===== config.mk =====
export PLATFORM = asap7
export DESIGN_NAME = cordic_rotator_flat
export DESIGN_NICKNAME = d
export VERILOG_FILES = /design/src/rtl/cordic_rotator_if.sv /design/src/rtl/cordic_rotator.sv /design/src/flat_wrapper.sv
export SDC_FILE = /design/constraint.sdc
export NUM_CORES = 1
export LEC_CHECK = 0
export ABC_AREA = 1
export BUFFER_PORTS_ARGS = -buffer_cell BUFx4_ASAP7_75t_R
export CORE_AREA = 1.5 1.5 27.8 25.4
export CORNER = TC
export CTS_BUF_LIST = BUFx8_ASAP7_75t_R
export DETAILED_ROUTE_END_ITERATION = 10
export DIE_AREA = 0 0 29.3 26.9
export SLEW_MARGIN = 20
export SYNTH_ARGS = -nofsm -noshare
export SYNTH_HDL_FRONTEND = slang
export SYNTH_SLANG_ARGS = --single-unit

===== constraint.sdc =====
# times in ps, capacitances in fF
create_clock -name clk -period 711 [get_ports clk]
set_input_delay 35.55 -clock clk [delete_from_list [all_inputs] [get_ports clk]]
set_output_delay 35.55 -clock clk [all_outputs]
set_load 2 [all_outputs]

===== src/rtl/cordic_rotator_if.sv =====
// Handshake bundle for cordic_rotator: polar sample in, I/Q result out.
// slave = rotator side, master = producer/consumer side.
interface cordic_rotator_if #(
    parameter int unsigned DATA_WIDTH  = 16,
    parameter int unsigned THETA_WIDTH = 16
);
    logic signed [DATA_WIDTH-1:0]  input_data_amp;
    logic signed [THETA_WIDTH-1:0] input_data_theta;
    logic                          input_valid;
    logic                          input_ready;
    logic signed [DATA_WIDTH+1:0]  output_data_i;
    logic signed [DATA_WIDTH+1:0]  output_data_q;
    logic                          output_data_valid;
    logic                          output_ready;

    modport slave (
        input  input_data_amp, input_data_theta, input_valid, output_ready,
        output input_ready, output_data_i, output_data_q, output_data_valid
    );

    modport master (
        output input_data_amp, input_data_theta, input_valid, output_ready,
        input  input_ready, output_data_i, output_data_q, output_data_valid
    );
endinterface


===== src/rtl/cordic_rotator.sv =====
// Iterative rotation-mode CORDIC: (amp, theta) -> (I, Q), one micro-rotation per clock.
// Define CORDIC_ROTATOR_GAIN_COMP_EN to add a SCALE state that divides out the CORDIC gain.
module cordic_rotator #(
    parameter int unsigned DATA_WIDTH  = 16,
    parameter int unsigned THETA_WIDTH = 16,
    parameter int unsigned ITERATIONS  = 14
) (
    input  logic            clk,
    input  logic            reset,
    cordic_rotator_if.slave bus
);
    localparam int unsigned   XW        = DATA_WIDTH + 2;
    localparam int unsigned   TW        = THETA_WIDTH;
    localparam int unsigned   IW        = $clog2(ITERATIONS);
    localparam logic [IW-1:0] LAST_ITER = IW'(ITERATIONS - 1);

`ifdef CORDIC_ROTATOR_GAIN_COMP_EN
    typedef enum logic [1:0] {S_IDLE, S_ROTATE, S_SCALE, S_DONE} state_t;
`else
    typedef enum logic [1:0] {S_IDLE, S_ROTATE, S_DONE} state_t;
`endif

    state_t               state_q, state_d;
    logic [IW-1:0]        iter_q, iter_d;
    logic signed [XW-1:0] x_q, x_d, y_q, y_d;
    logic signed [TW-1:0] z_q, z_d;
    logic signed [XW-1:0] out_i_q, out_i_d, out_q_q, out_q_d;
    logic                 rdy_q, rdy_d, vld_q, vld_d;
    logic signed [XW-1:0] amp_ext, dx, dy;
    logic signed [TW-1:0] dz;

    // atan(2^-i)/pi scaled to 2^31, rounded to the configured angle width
    function automatic logic [TW-1:0] atan_lut(input logic [IW-1:0] idx);
        logic [63:0] b;
        case (int'(idx))
            0:       b = 64'h2000_0000;
            1:       b = 64'h12E4_051E;
            2:       b = 64'h09FB_385B;
            3:       b = 64'h0511_11D4;
            4:       b = 64'h028B_0D43;
            5:       b = 64'h0145_D7E1;
            6:       b = 64'h00A2_F61E;
            7:       b = 64'h0051_7C55;
            8:       b = 64'h0028_BE53;
            9:       b = 64'h0014_5F2F;
            10:      b = 64'h000A_2F98;
            11:      b = 64'h0005_17CC;
            12:      b = 64'h0002_8BE6;
            13:      b = 64'h0001_45F3;
            14:      b = 64'h0000_A2FA;
            15:      b = 64'h0000_517D;
            default: b = 64'd683565276 >> idx;
        endcase
        if (TW < 32) begin
            b = (b + (64'd1 << (31 - TW))) >> (32 - TW);
        end
        return TW'(b);
    endfunction

`ifdef CORDIC_ROTATOR_GAIN_COMP_EN
    // v * round(2^15/K), then >>> 15 with round-half-up
    function automatic logic signed [XW-1:0] gain_comp(input logic signed [XW-1:0] v);
        logic signed [XW+15:0] p;
        p = (XW+16)'(v) * $signed((XW+16)'(19898));
        p = p + $signed((XW+16)'(16384));
        return XW'(p >>> 15);
    endfunction
`endif

    always_ff @(posedge clk or posedge reset) begin
        if (reset) begin
            state_q <= S_IDLE;
            iter_q  <= '0;
            x_q     <= '0;
            y_q     <= '0;
            z_q     <= '0;
            out_i_q <= '0;
            out_q_q <= '0;
            rdy_q   <= 1'b1;
            vld_q   <= 1'b0;
        end else begin
            state_q <= state_d;
            iter_q  <= iter_d;
            x_q     <= x_d;
            y_q     <= y_d;
            z_q     <= z_d;
            out_i_q <= out_i_d;
            out_q_q <= out_q_d;
            rdy_q   <= rdy_d;
            vld_q   <= vld_d;
        end
    end

    always_comb begin
        state_d = state_q;
        iter_d  = iter_q;
        x_d     = x_q;
        y_d     = y_q;
        z_d     = z_q;
        out_i_d = out_i_q;
        out_q_d = out_q_q;
        amp_ext = XW'(bus.input_data_amp);
        dx      = y_q >>> iter_q;
        dy      = x_q >>> iter_q;
        dz      = $signed(atan_lut(iter_q));

        case (state_q)
            S_IDLE: begin
                if (bus.input_valid) begin
                    // fold |theta| >= pi/2 into the convergence range by a pi pre-rotation
                    if (bus.input_data_theta[TW-1] != bus.input_data_theta[TW-2]) begin
                        z_d = {~bus.input_data_theta[TW-1], bus.input_data_theta[TW-2:0]};
                        x_d = -amp_ext;
                    end else begin
                        z_d = bus.input_data_theta;
                        x_d = amp_ext;
                    end
                    y_d     = '0;
                    iter_d  = '0;
                    state_d = S_ROTATE;
                end
            end
            S_ROTATE: begin
                if (!z_q[TW-1]) begin
                    x_d = x_q - dx;
                    y_d = y_q + dy;
                    z_d = z_q - dz;
                end else begin
                    x_d = x_q + dx;
                    y_d = y_q - dy;
                    z_d = z_q + dz;
                end
                iter_d = iter_q + IW'(1);
                if (iter_q == LAST_ITER) begin
                    iter_d  = '0;
                    out_i_d = x_d;
                    out_q_d = y_d;
`ifdef CORDIC_ROTATOR_GAIN_COMP_EN
                    state_d = S_SCALE;
`else
                    state_d = S_DONE;
`endif
                end
            end
`ifdef CORDIC_ROTATOR_GAIN_COMP_EN
            S_SCALE: begin
                out_i_d = gain_comp(out_i_q);
                out_q_d = gain_comp(out_q_q);
                state_d = S_DONE;
            end
`endif
            S_DONE: begin
                if (bus.output_ready) begin
                    state_d = S_IDLE;
                end
            end
            default: state_d = S_IDLE;
        endcase

        rdy_d = (state_d == S_IDLE);
        vld_d = (state_d == S_DONE);
    end

    assign bus.input_ready       = rdy_q;
    assign bus.output_data_valid = vld_q;
    assign bus.output_data_i     = out_i_q;
    assign bus.output_data_q     = out_q_q;
endmodule


===== src/flat_wrapper.sv =====
// flat-port wrapper written by rule: the top's interface ports become plain ports
module cordic_rotator_flat 
#(
    parameter int unsigned DATA_WIDTH  = 16,
    parameter int unsigned THETA_WIDTH = 16,
    parameter int unsigned ITERATIONS  = 14
)
  (clk, reset, bus_input_data_amp, bus_input_data_theta, bus_input_valid, bus_output_ready, bus_input_ready, bus_output_data_i, bus_output_data_q, bus_output_data_valid);
  cordic_rotator_if #(.DATA_WIDTH(DATA_WIDTH), .THETA_WIDTH(THETA_WIDTH)) bus_i ();
  input  logic clk;
  input  logic reset;
  input wire logic [$bits(bus_i.input_data_amp)-1:0] bus_input_data_amp;
  input wire logic [$bits(bus_i.input_data_theta)-1:0] bus_input_data_theta;
  input wire logic [$bits(bus_i.input_valid)-1:0] bus_input_valid;
  input wire logic [$bits(bus_i.output_ready)-1:0] bus_output_ready;
  output wire logic [$bits(bus_i.input_ready)-1:0] bus_input_ready;
  output wire logic [$bits(bus_i.output_data_i)-1:0] bus_output_data_i;
  output wire logic [$bits(bus_i.output_data_q)-1:0] bus_output_data_q;
  output wire logic [$bits(bus_i.output_data_valid)-1:0] bus_output_data_valid;
  assign bus_i.input_data_amp = bus_input_data_amp;
  assign bus_i.input_data_theta = bus_input_data_theta;
  assign bus_i.input_valid = bus_input_valid;
  assign bus_i.output_ready = bus_output_ready;
  assign bus_input_ready = bus_i.input_ready;
  assign bus_output_data_i = bus_i.output_data_i;
  assign bus_output_data_q = bus_i.output_data_q;
  assign bus_output_data_valid = bus_i.output_data_valid;
  cordic_rotator #(.DATA_WIDTH(DATA_WIDTH), .THETA_WIDTH(THETA_WIDTH), .ITERATIONS(ITERATIONS)) u_core (.clk(clk), .reset(reset), .bus(bus_i));
endmodule

==> metrics.csv, run 1 <==
metric,value,unit
status,completed,
kind of launch point of the worst setup path,flop,
RSZ-0062 raised after global routing,no,
post-CTS setup buffers,0,
chip width,29.3,um
Sum Neg Setup Slack,0,ps
Min-Delay Startpoint,bus_output_ready,
share of cells above drive strength 1,18.6,%
Starting DRT DRC Count,243,
CTS Buffer Depth,2,
Inst Count DP,2071,
most common cell in the synthesized netlist,INVx1,
Worst path max stage delay,93,ps
WL final,4760,um
"critical path fanouts, max",18,
Area Growth Syn to Fin,7.46,%
ys async rst share,100,%
max_slew headroom,43.2,%
Setup Skew,5.03,ps
reg2reg path depth,21,
fill count,3020,
DRC violations left,0,
"delay-heaviest family, CP",simple AND/OR/NAND/NOR gates,
cell taking the most area after synthesis,DFFASRHQNx1,
Synth cell types,41,
die area,788,um2
Core Box Area,624,um2
drt first pass iters,4,
largest net degree at the start of global routing,56,
htree depth,3,
Finished Layout Cells,2090,
routed wl M4,297,um
hold path endpoint,u_core.state_q[1]$_DFF_PP0_,
R2R Setup Slk,48,ps
Synth Area per Inst,0.113,um2
PortBufs,73,
Mapped Cells,1745,
number of buffers created by CTS,9,
Main synth FF type,DFFASRHQNx1,
Layout Nets,1907,
DRT M2 WL,1940,um
vias,14900,
min Tclk post-route,663,ps
reg-to-reg endpoint,u_core.x_q[13]$_DFFE_PP0P_,
"Hold Violations, Final",0,
Clock transition at path regs,20,ps
design area,212,um2
CP startpoint,u_core.iter_q[0]$_DFFE_PP0P_,
Worst R2R Start,u_core.iter_q[0]$_DFFE_PP0P_,
CTS resizes,0,
measured slew at the worst slew-check pin,182,ps
Mapped Area,197,um2
Final setup viols,0,
Boundary Pins,74,
register area share after synthesis,18.3,%
GP Congestion,0.578,
routed length per instance,2.28,um
Initial Utilization,31.6,%
Arrival @ worst endpoint,704,ps
CTS Root Cell,BUFx8,
routed length on M3,2440,um
Area after DPL,209,um2
post-route ant nets,0,
Synth area leaders,"DFFASRHQNx1 (18%), OAI21x1 (12%), AOI21x1 (11%)",
"Critical Path, Cell by Cell","BUFx6f, BUFx6f, NOR2x1, OAI21x1, AOI21x1, OAI21x1, NAND2x2, NOR2x2, NAND3x2, OAI21x1, BUFx3, AO21x1, AOI21x1, NOR2x1, NAND2x1, NOR2x1, NAND2x1, NAND2x1, XOR2x2, NAND2x1, AOI22x1",
clock latency on the worst-skew pair,63,ps
WP buf/inv,3,
Hold Crit Class,in -> reg,
Final Cycle Share,93.2,%
Synth Register Bits,95,
synth cell count leaders,"INVx1 (249), NOR2x1 (215), OAI21x1 (207), NAND2x1 (196), AOI21x1 (191)",
Congestion Overflow GR,0,
"Top cell by count, worst path",NAND2x1,
# rows,88,
Setup CP Type,reg -> reg,
Total GRT Usage,7.27,%
fmax,1510,MHz
global-route wire length before repair,7340,um
height of the die,26.9,um
post-synth top area share,18.3,%
via/cell ratio,7.15,
Ys Warns,1,
number of diodes,0,
worst hold stages,3,
Crit-path slowest cell,DFFASRHQNx1,
Final Slew Violations,0,
crit end category,flop,
Clock Sinks,95,
vias in the first global route,13600,
Max-Cap Viols,0,
TritonCTS clock tree,done,
worst path required time,752,ps
placed wire-length estimate,3780,um
[area by class of cell]
cell class                 instances  area [um2]  area share, %
inverter                         260        11.7           5.51
tie                               95        4.16           1.96
clock inverter                     5       0.612          0.289
timing repair buffer             107        11.1           5.25
tap                              221        6.44           3.04
sequential                        95        36.0           17.0
clock buffer                      10        1.75          0.826
multi-input combinational       1297         140           66.1
[routing by layer]
metal / up-vias / track usage (%) / share of wire (%)
M6: 2 / 0.00780 / 0
M7: - / 0.197 / 0.31
M1: 5797 / - / -
M2: 8412 / 17.1 / 41
M5: 2 / 1.08 / 1.4
M4: 67 / 1.60 / 6.2
M3: 665 / 15.1 / 51
[cell usage in the layout (no fill, tap or decap), types with 2 or more instances in the layout]
cell type,instances
INVx2,10
OA21x2,20
NAND3x1,36
OAI21x1,207
OR3x1,23
BUFx6f,11
AO22x1,4
XNOR2x2,7
INVx4,2
BUFx8,10
AO21x1,125
AO21x2,3
XOR2x2,59
MAJx2,7
TIEHIx1,95
NOR2x1,215
NAND2x1,196
AOI21x1,191
DFFASRHQNx1,95
INVx1,248
AO32x1,15
BUFx4,73
OR2x2,5
NOR3x1,12
OAI22x1,11
INVx3,3
AOI22x1,6
BUFx2,4
BUFx3,18
AND3x1,28
AND2x2,56
NAND2x2,18
OA22x2,7
FAx1,6
XOR2x1,3
NOR2x2,22
AO221x1,5
OA211x2,8
[worst max-delay path by stage]
stage                                       endpoint  cells past startpoint
after detailed placement  u_core.x_q[13]$_DFFE_PP0P_                     21
final                     u_core.x_q[13]$_DFFE_PP0P_                     21
after global placement    u_core.x_q[16]$_DFFE_PP0P_                     21
after CTS                 u_core.x_q[13]$_DFFE_PP0P_                     21
after floorplan           u_core.x_q[13]$_DFFE_PP0P_                     22
after global routing      u_core.x_q[13]$_DFFE_PP0P_                     20
[worst register-to-register path, delay by kind of cell (launching register included)]
kind,cells,stage delay (ps)
buffers and inverters,3,126
XOR/XNOR,1,39
AO/OA/AOI/OAI,7,161
AND/OR/NAND/NOR,10,224
flip-flops,1,93
[state kept, by name, summed over array words and instances (netlist names)]
register and flops:
u_core.iter_q 4, u_core.x_q 18, u_core.state_q 2, u_core.z_q 16
u_core.y_q 18, u_core.bus.output_data_i 18, u_core.bus.input_ready 1, u_core.bus.output_data_q 18
[logic make-up (layout without fill, tap and decap cells)]
kind of cell             count (synthesis)  count (layout)  synth area share (%)
flip-flops                              95              95                  18.3
other                                    1              95                0.0222
XOR/XNOR                                69              69                  5.63
adder cells (fa/ha/maj)                 13              13                  1.09
AND/OR/NAND/NOR                        613             613                  30.3
AO/OA/AOI/OAI                          602             602                  34.1
buffers and inverters                  352             382                  10.7
[per-stage QoR]
step / setup WS (ps) / util, % / hold WS (ps)
after detailed placement: 60.0 / 33.6 / 57.6
after CTS: 59.3 / 34.0 / 0.549
after global routing: 28.0 / 34.0 / 3.50
final: 48.0 / 34.0 / 9.03
after floorplan: 137 / - / 43.8
after global placement: 64.9 / 33.6 / 56.9
[what timing repair did]
action / in CTS / in global routing
hold buffers: 4 / 0
endpoints found under the setup margin: 0 / 0
endpoints found under the hold margin: 6 / 0
Power of run 1 is left out: the tool's default activity adds up to more than one toggle a clock period on the data nets, which glitch-free logic cannot reach.
==> inputs of run 2 (changes only) <==
--- a/config.mk
+++ b/config.mk
@@ -12,6 +12,7 @@
 export CTS_BUF_LIST = BUFx8_ASAP7_75t_R
 export DETAILED_ROUTE_END_ITERATION = 10
 export DIE_AREA = 0 0 29.3 26.9
+export GPL_TIMING_DRIVEN = 0
 export SLEW_MARGIN = 20
 export SYNTH_ARGS = -nofsm -noshare
 export SYNTH_HDL_FRONTEND = slang
==> run 2 against run 1 <==
Cell area grew 3.3%; die area is the same; wire length grew 18%; worst setup slack gained 20 ps; critical path depth shrank 3; register-to-register slack gained 20 ps; maximum frequency grew 3.1%; sequential cell count is the same; final cell count grew 3.2%; critical path type unchanged.
==> metrics.csv, run 2 (synthesis results as in run 1) <==
metric,value,unit,change
status,completed,,
# rows,88,,unchanged
Layout Nets,1972,,+3.4%
htree depth,3,,unchanged
clock latency on the worst-skew pair,63,ps,about the same
number of buffers created by CTS,9,,unchanged
kind of launch point of the worst setup path,flop,,
chip width,29.3,um,unchanged
TritonCTS clock tree,done,,
DRC violations left,0,,unchanged
vias in the first global route,14000,,+3.0%
CTS resizes,0,,unchanged
Clock transition at path regs,22,ps,+2 ps
Final setup viols,0,,unchanged
worst path required time,751,ps,about the same
Congestion Overflow GR,0,,unchanged
post-CTS setup buffers,0,,unchanged
Final Cycle Share,90.5,%,-2.8 points
Setup CP Type,reg -> reg,,
number of diodes,0,,unchanged
Starting DRT DRC Count,244,,+0.41%
Initial Utilization,31.6,%,unchanged
Hold WS,4.74,ps,-4.30 ps
via/cell ratio,7.35,,+2.8%
CTS Buffer Depth,2,,unchanged
min Tclk post-route,643,ps,-19.7 ps
Max-Cap Viols,0,,unchanged
most frequent cells in the layout,"INVx1 (250), NOR2x1 (215), OAI21x1 (207), NAND2x1 (196), AOI21x1 (191)",,
dpl ws,70.9,ps,+10.9 ps
"Hold Violations, Final",0,,unchanged
drt first pass iters,4,,unchanged
PortBufs,73,,unchanged
vias,15800,,+6.0%
"commonest non-fill, non-tap cell in the layout",INVx1,,
WL final,5610,um,+18%
measured slew at the worst slew-check pin,130,ps,-51.5 ps
RSZ-0062 raised after global routing,no,,
fin util,35.1,%,+1.1 points
largest net degree at the start of global routing,41,,-27%
height of the die,26.9,um,unchanged
global-route wire length before repair,8260,um,+13%
Setup Skew,5.00,ps,-0.0258 ps
Boundary Pins,74,,unchanged
Total GRT Usage,8.46,%,+1.2 points
"critical path fanouts, max",10,,-8
post-route ant nets,0,,unchanged
crit end category,flop,,
routed length per instance,2.60,um,+14%
fmax,1550,MHz,+3.1%
GP Congestion,0.641,,+11%
Core Box Area,624,um2,unchanged
Arrival @ worst endpoint,684,ps,-20 ps
share of cells above drive strength 1,21.3,%,+2.7 points
Hold Crit Class,in -> reg,,
placed wire-length estimate,4580,um,+21%
Sum Neg Setup Slack,0,ps,unchanged
Clock Sinks,95,,unchanged
CTS Root Cell,BUFx8,,
fill count,3059,,+1.3%
Final Slew Violations,0,,unchanged
Area Growth Syn to Fin,11.0,%,
max_slew headroom,59.3,%,+16 points
"Worst Setup Slack, final",67.7,ps,+19.7 ps
die area,788,um2,unchanged
[run 2: cell types whose count changed in the layout (fill, tap and decap cells not counted), sizes merged]
cell,delta
BUF,+65
INV,+1
[run 2: repair_timing]
action	CTS	global route
hold buffers	5	0
endpoints found under the hold margin	20	0
endpoints found under the setup margin	0	0
[run 2: worst paths after layout]
kind | slack (ps) | startpoint | cells past startpoint | end
worst max-delay path | 68 | u_core.z_q[15]$_DFFE_PP0P_ | 18 | u_core.x_q[13]$_DFFE_PP0P_
worst min-delay path | 5 | bus_output_ready | 3 | u_core.state_q[1]$_DFF_PP0_
worst max register to register | 68 | u_core.z_q[15]$_DFFE_PP0P_ | 18 | u_core.x_q[13]$_DFFE_PP0P_
worst min register to register | 57 | u_core.bus.output_data_i[12]$_DFFE_PP0P_ | 1 | u_core.bus.output_data_i[12]$_DFFE_PP0P_
max in group asynchronous | 603 | reset | 5 | u_core.iter_q[1]$_DFFE_PP0P_
min in group asynchronous | 19 | reset | 4 | u_core.bus.output_data_i[8]$_DFFE_PP0P_
[run 2: final cells by class]
type	instances	area (um2)	share of cell area [%]
multi-input cells	1297	140	64.0
flip-flops and latches	95	36.0	16.5
inverters	260	11.7	5.34
plain buffers	92	9.37	4.28
repair buffers	80	8.69	3.97
well taps	221	6.44	2.94
tie cells	95	4.16	1.90
clock buffers	10	1.75	0.799
clock inverters	6	0.642	0.293
[run 2: worst max-delay path, stage by stage, from the launching register on]
cell and delay [ps]:
DFFASRHQNx1 56, BUFx2 33, BUFx2 52, BUFx2 59, BUFx2 59, NAND2x1 18
XOR2x2 38, FAx1 32, INVx1 24, FAx1 30, NAND3x1 33, OAI21x1 19
AOI21x1 20, OAI21x1 24, NAND2x1 23, NAND2x1 19, XOR2x2 38, NAND2x1 14
AOI22x1 18
[run 2: through the flow]
stage / instances / area, um2
2_1_floorplan: 1839 / 201
3_3_place_gp: 2133 / 215
3_5_place_dp: 2135 / 216
4_1_cts: 2156 / 219
5_1_grt: 2156 / 219
6_report: 2156 / 219
[run 2: per-layer routing]
layer	routed length, um	track usage (%)	vias to the layer above	part of all wire [%]
M1	-	-	5927	-
M2	2230	20.3	8889	40
M3	2760	17.3	944	49
M4	524	2.06	82	9.3
M5	90	1.25	2	1.6
M6	0	0	0	0
M7	0	0	-	0
Power of run 2 is left out for the same reason.
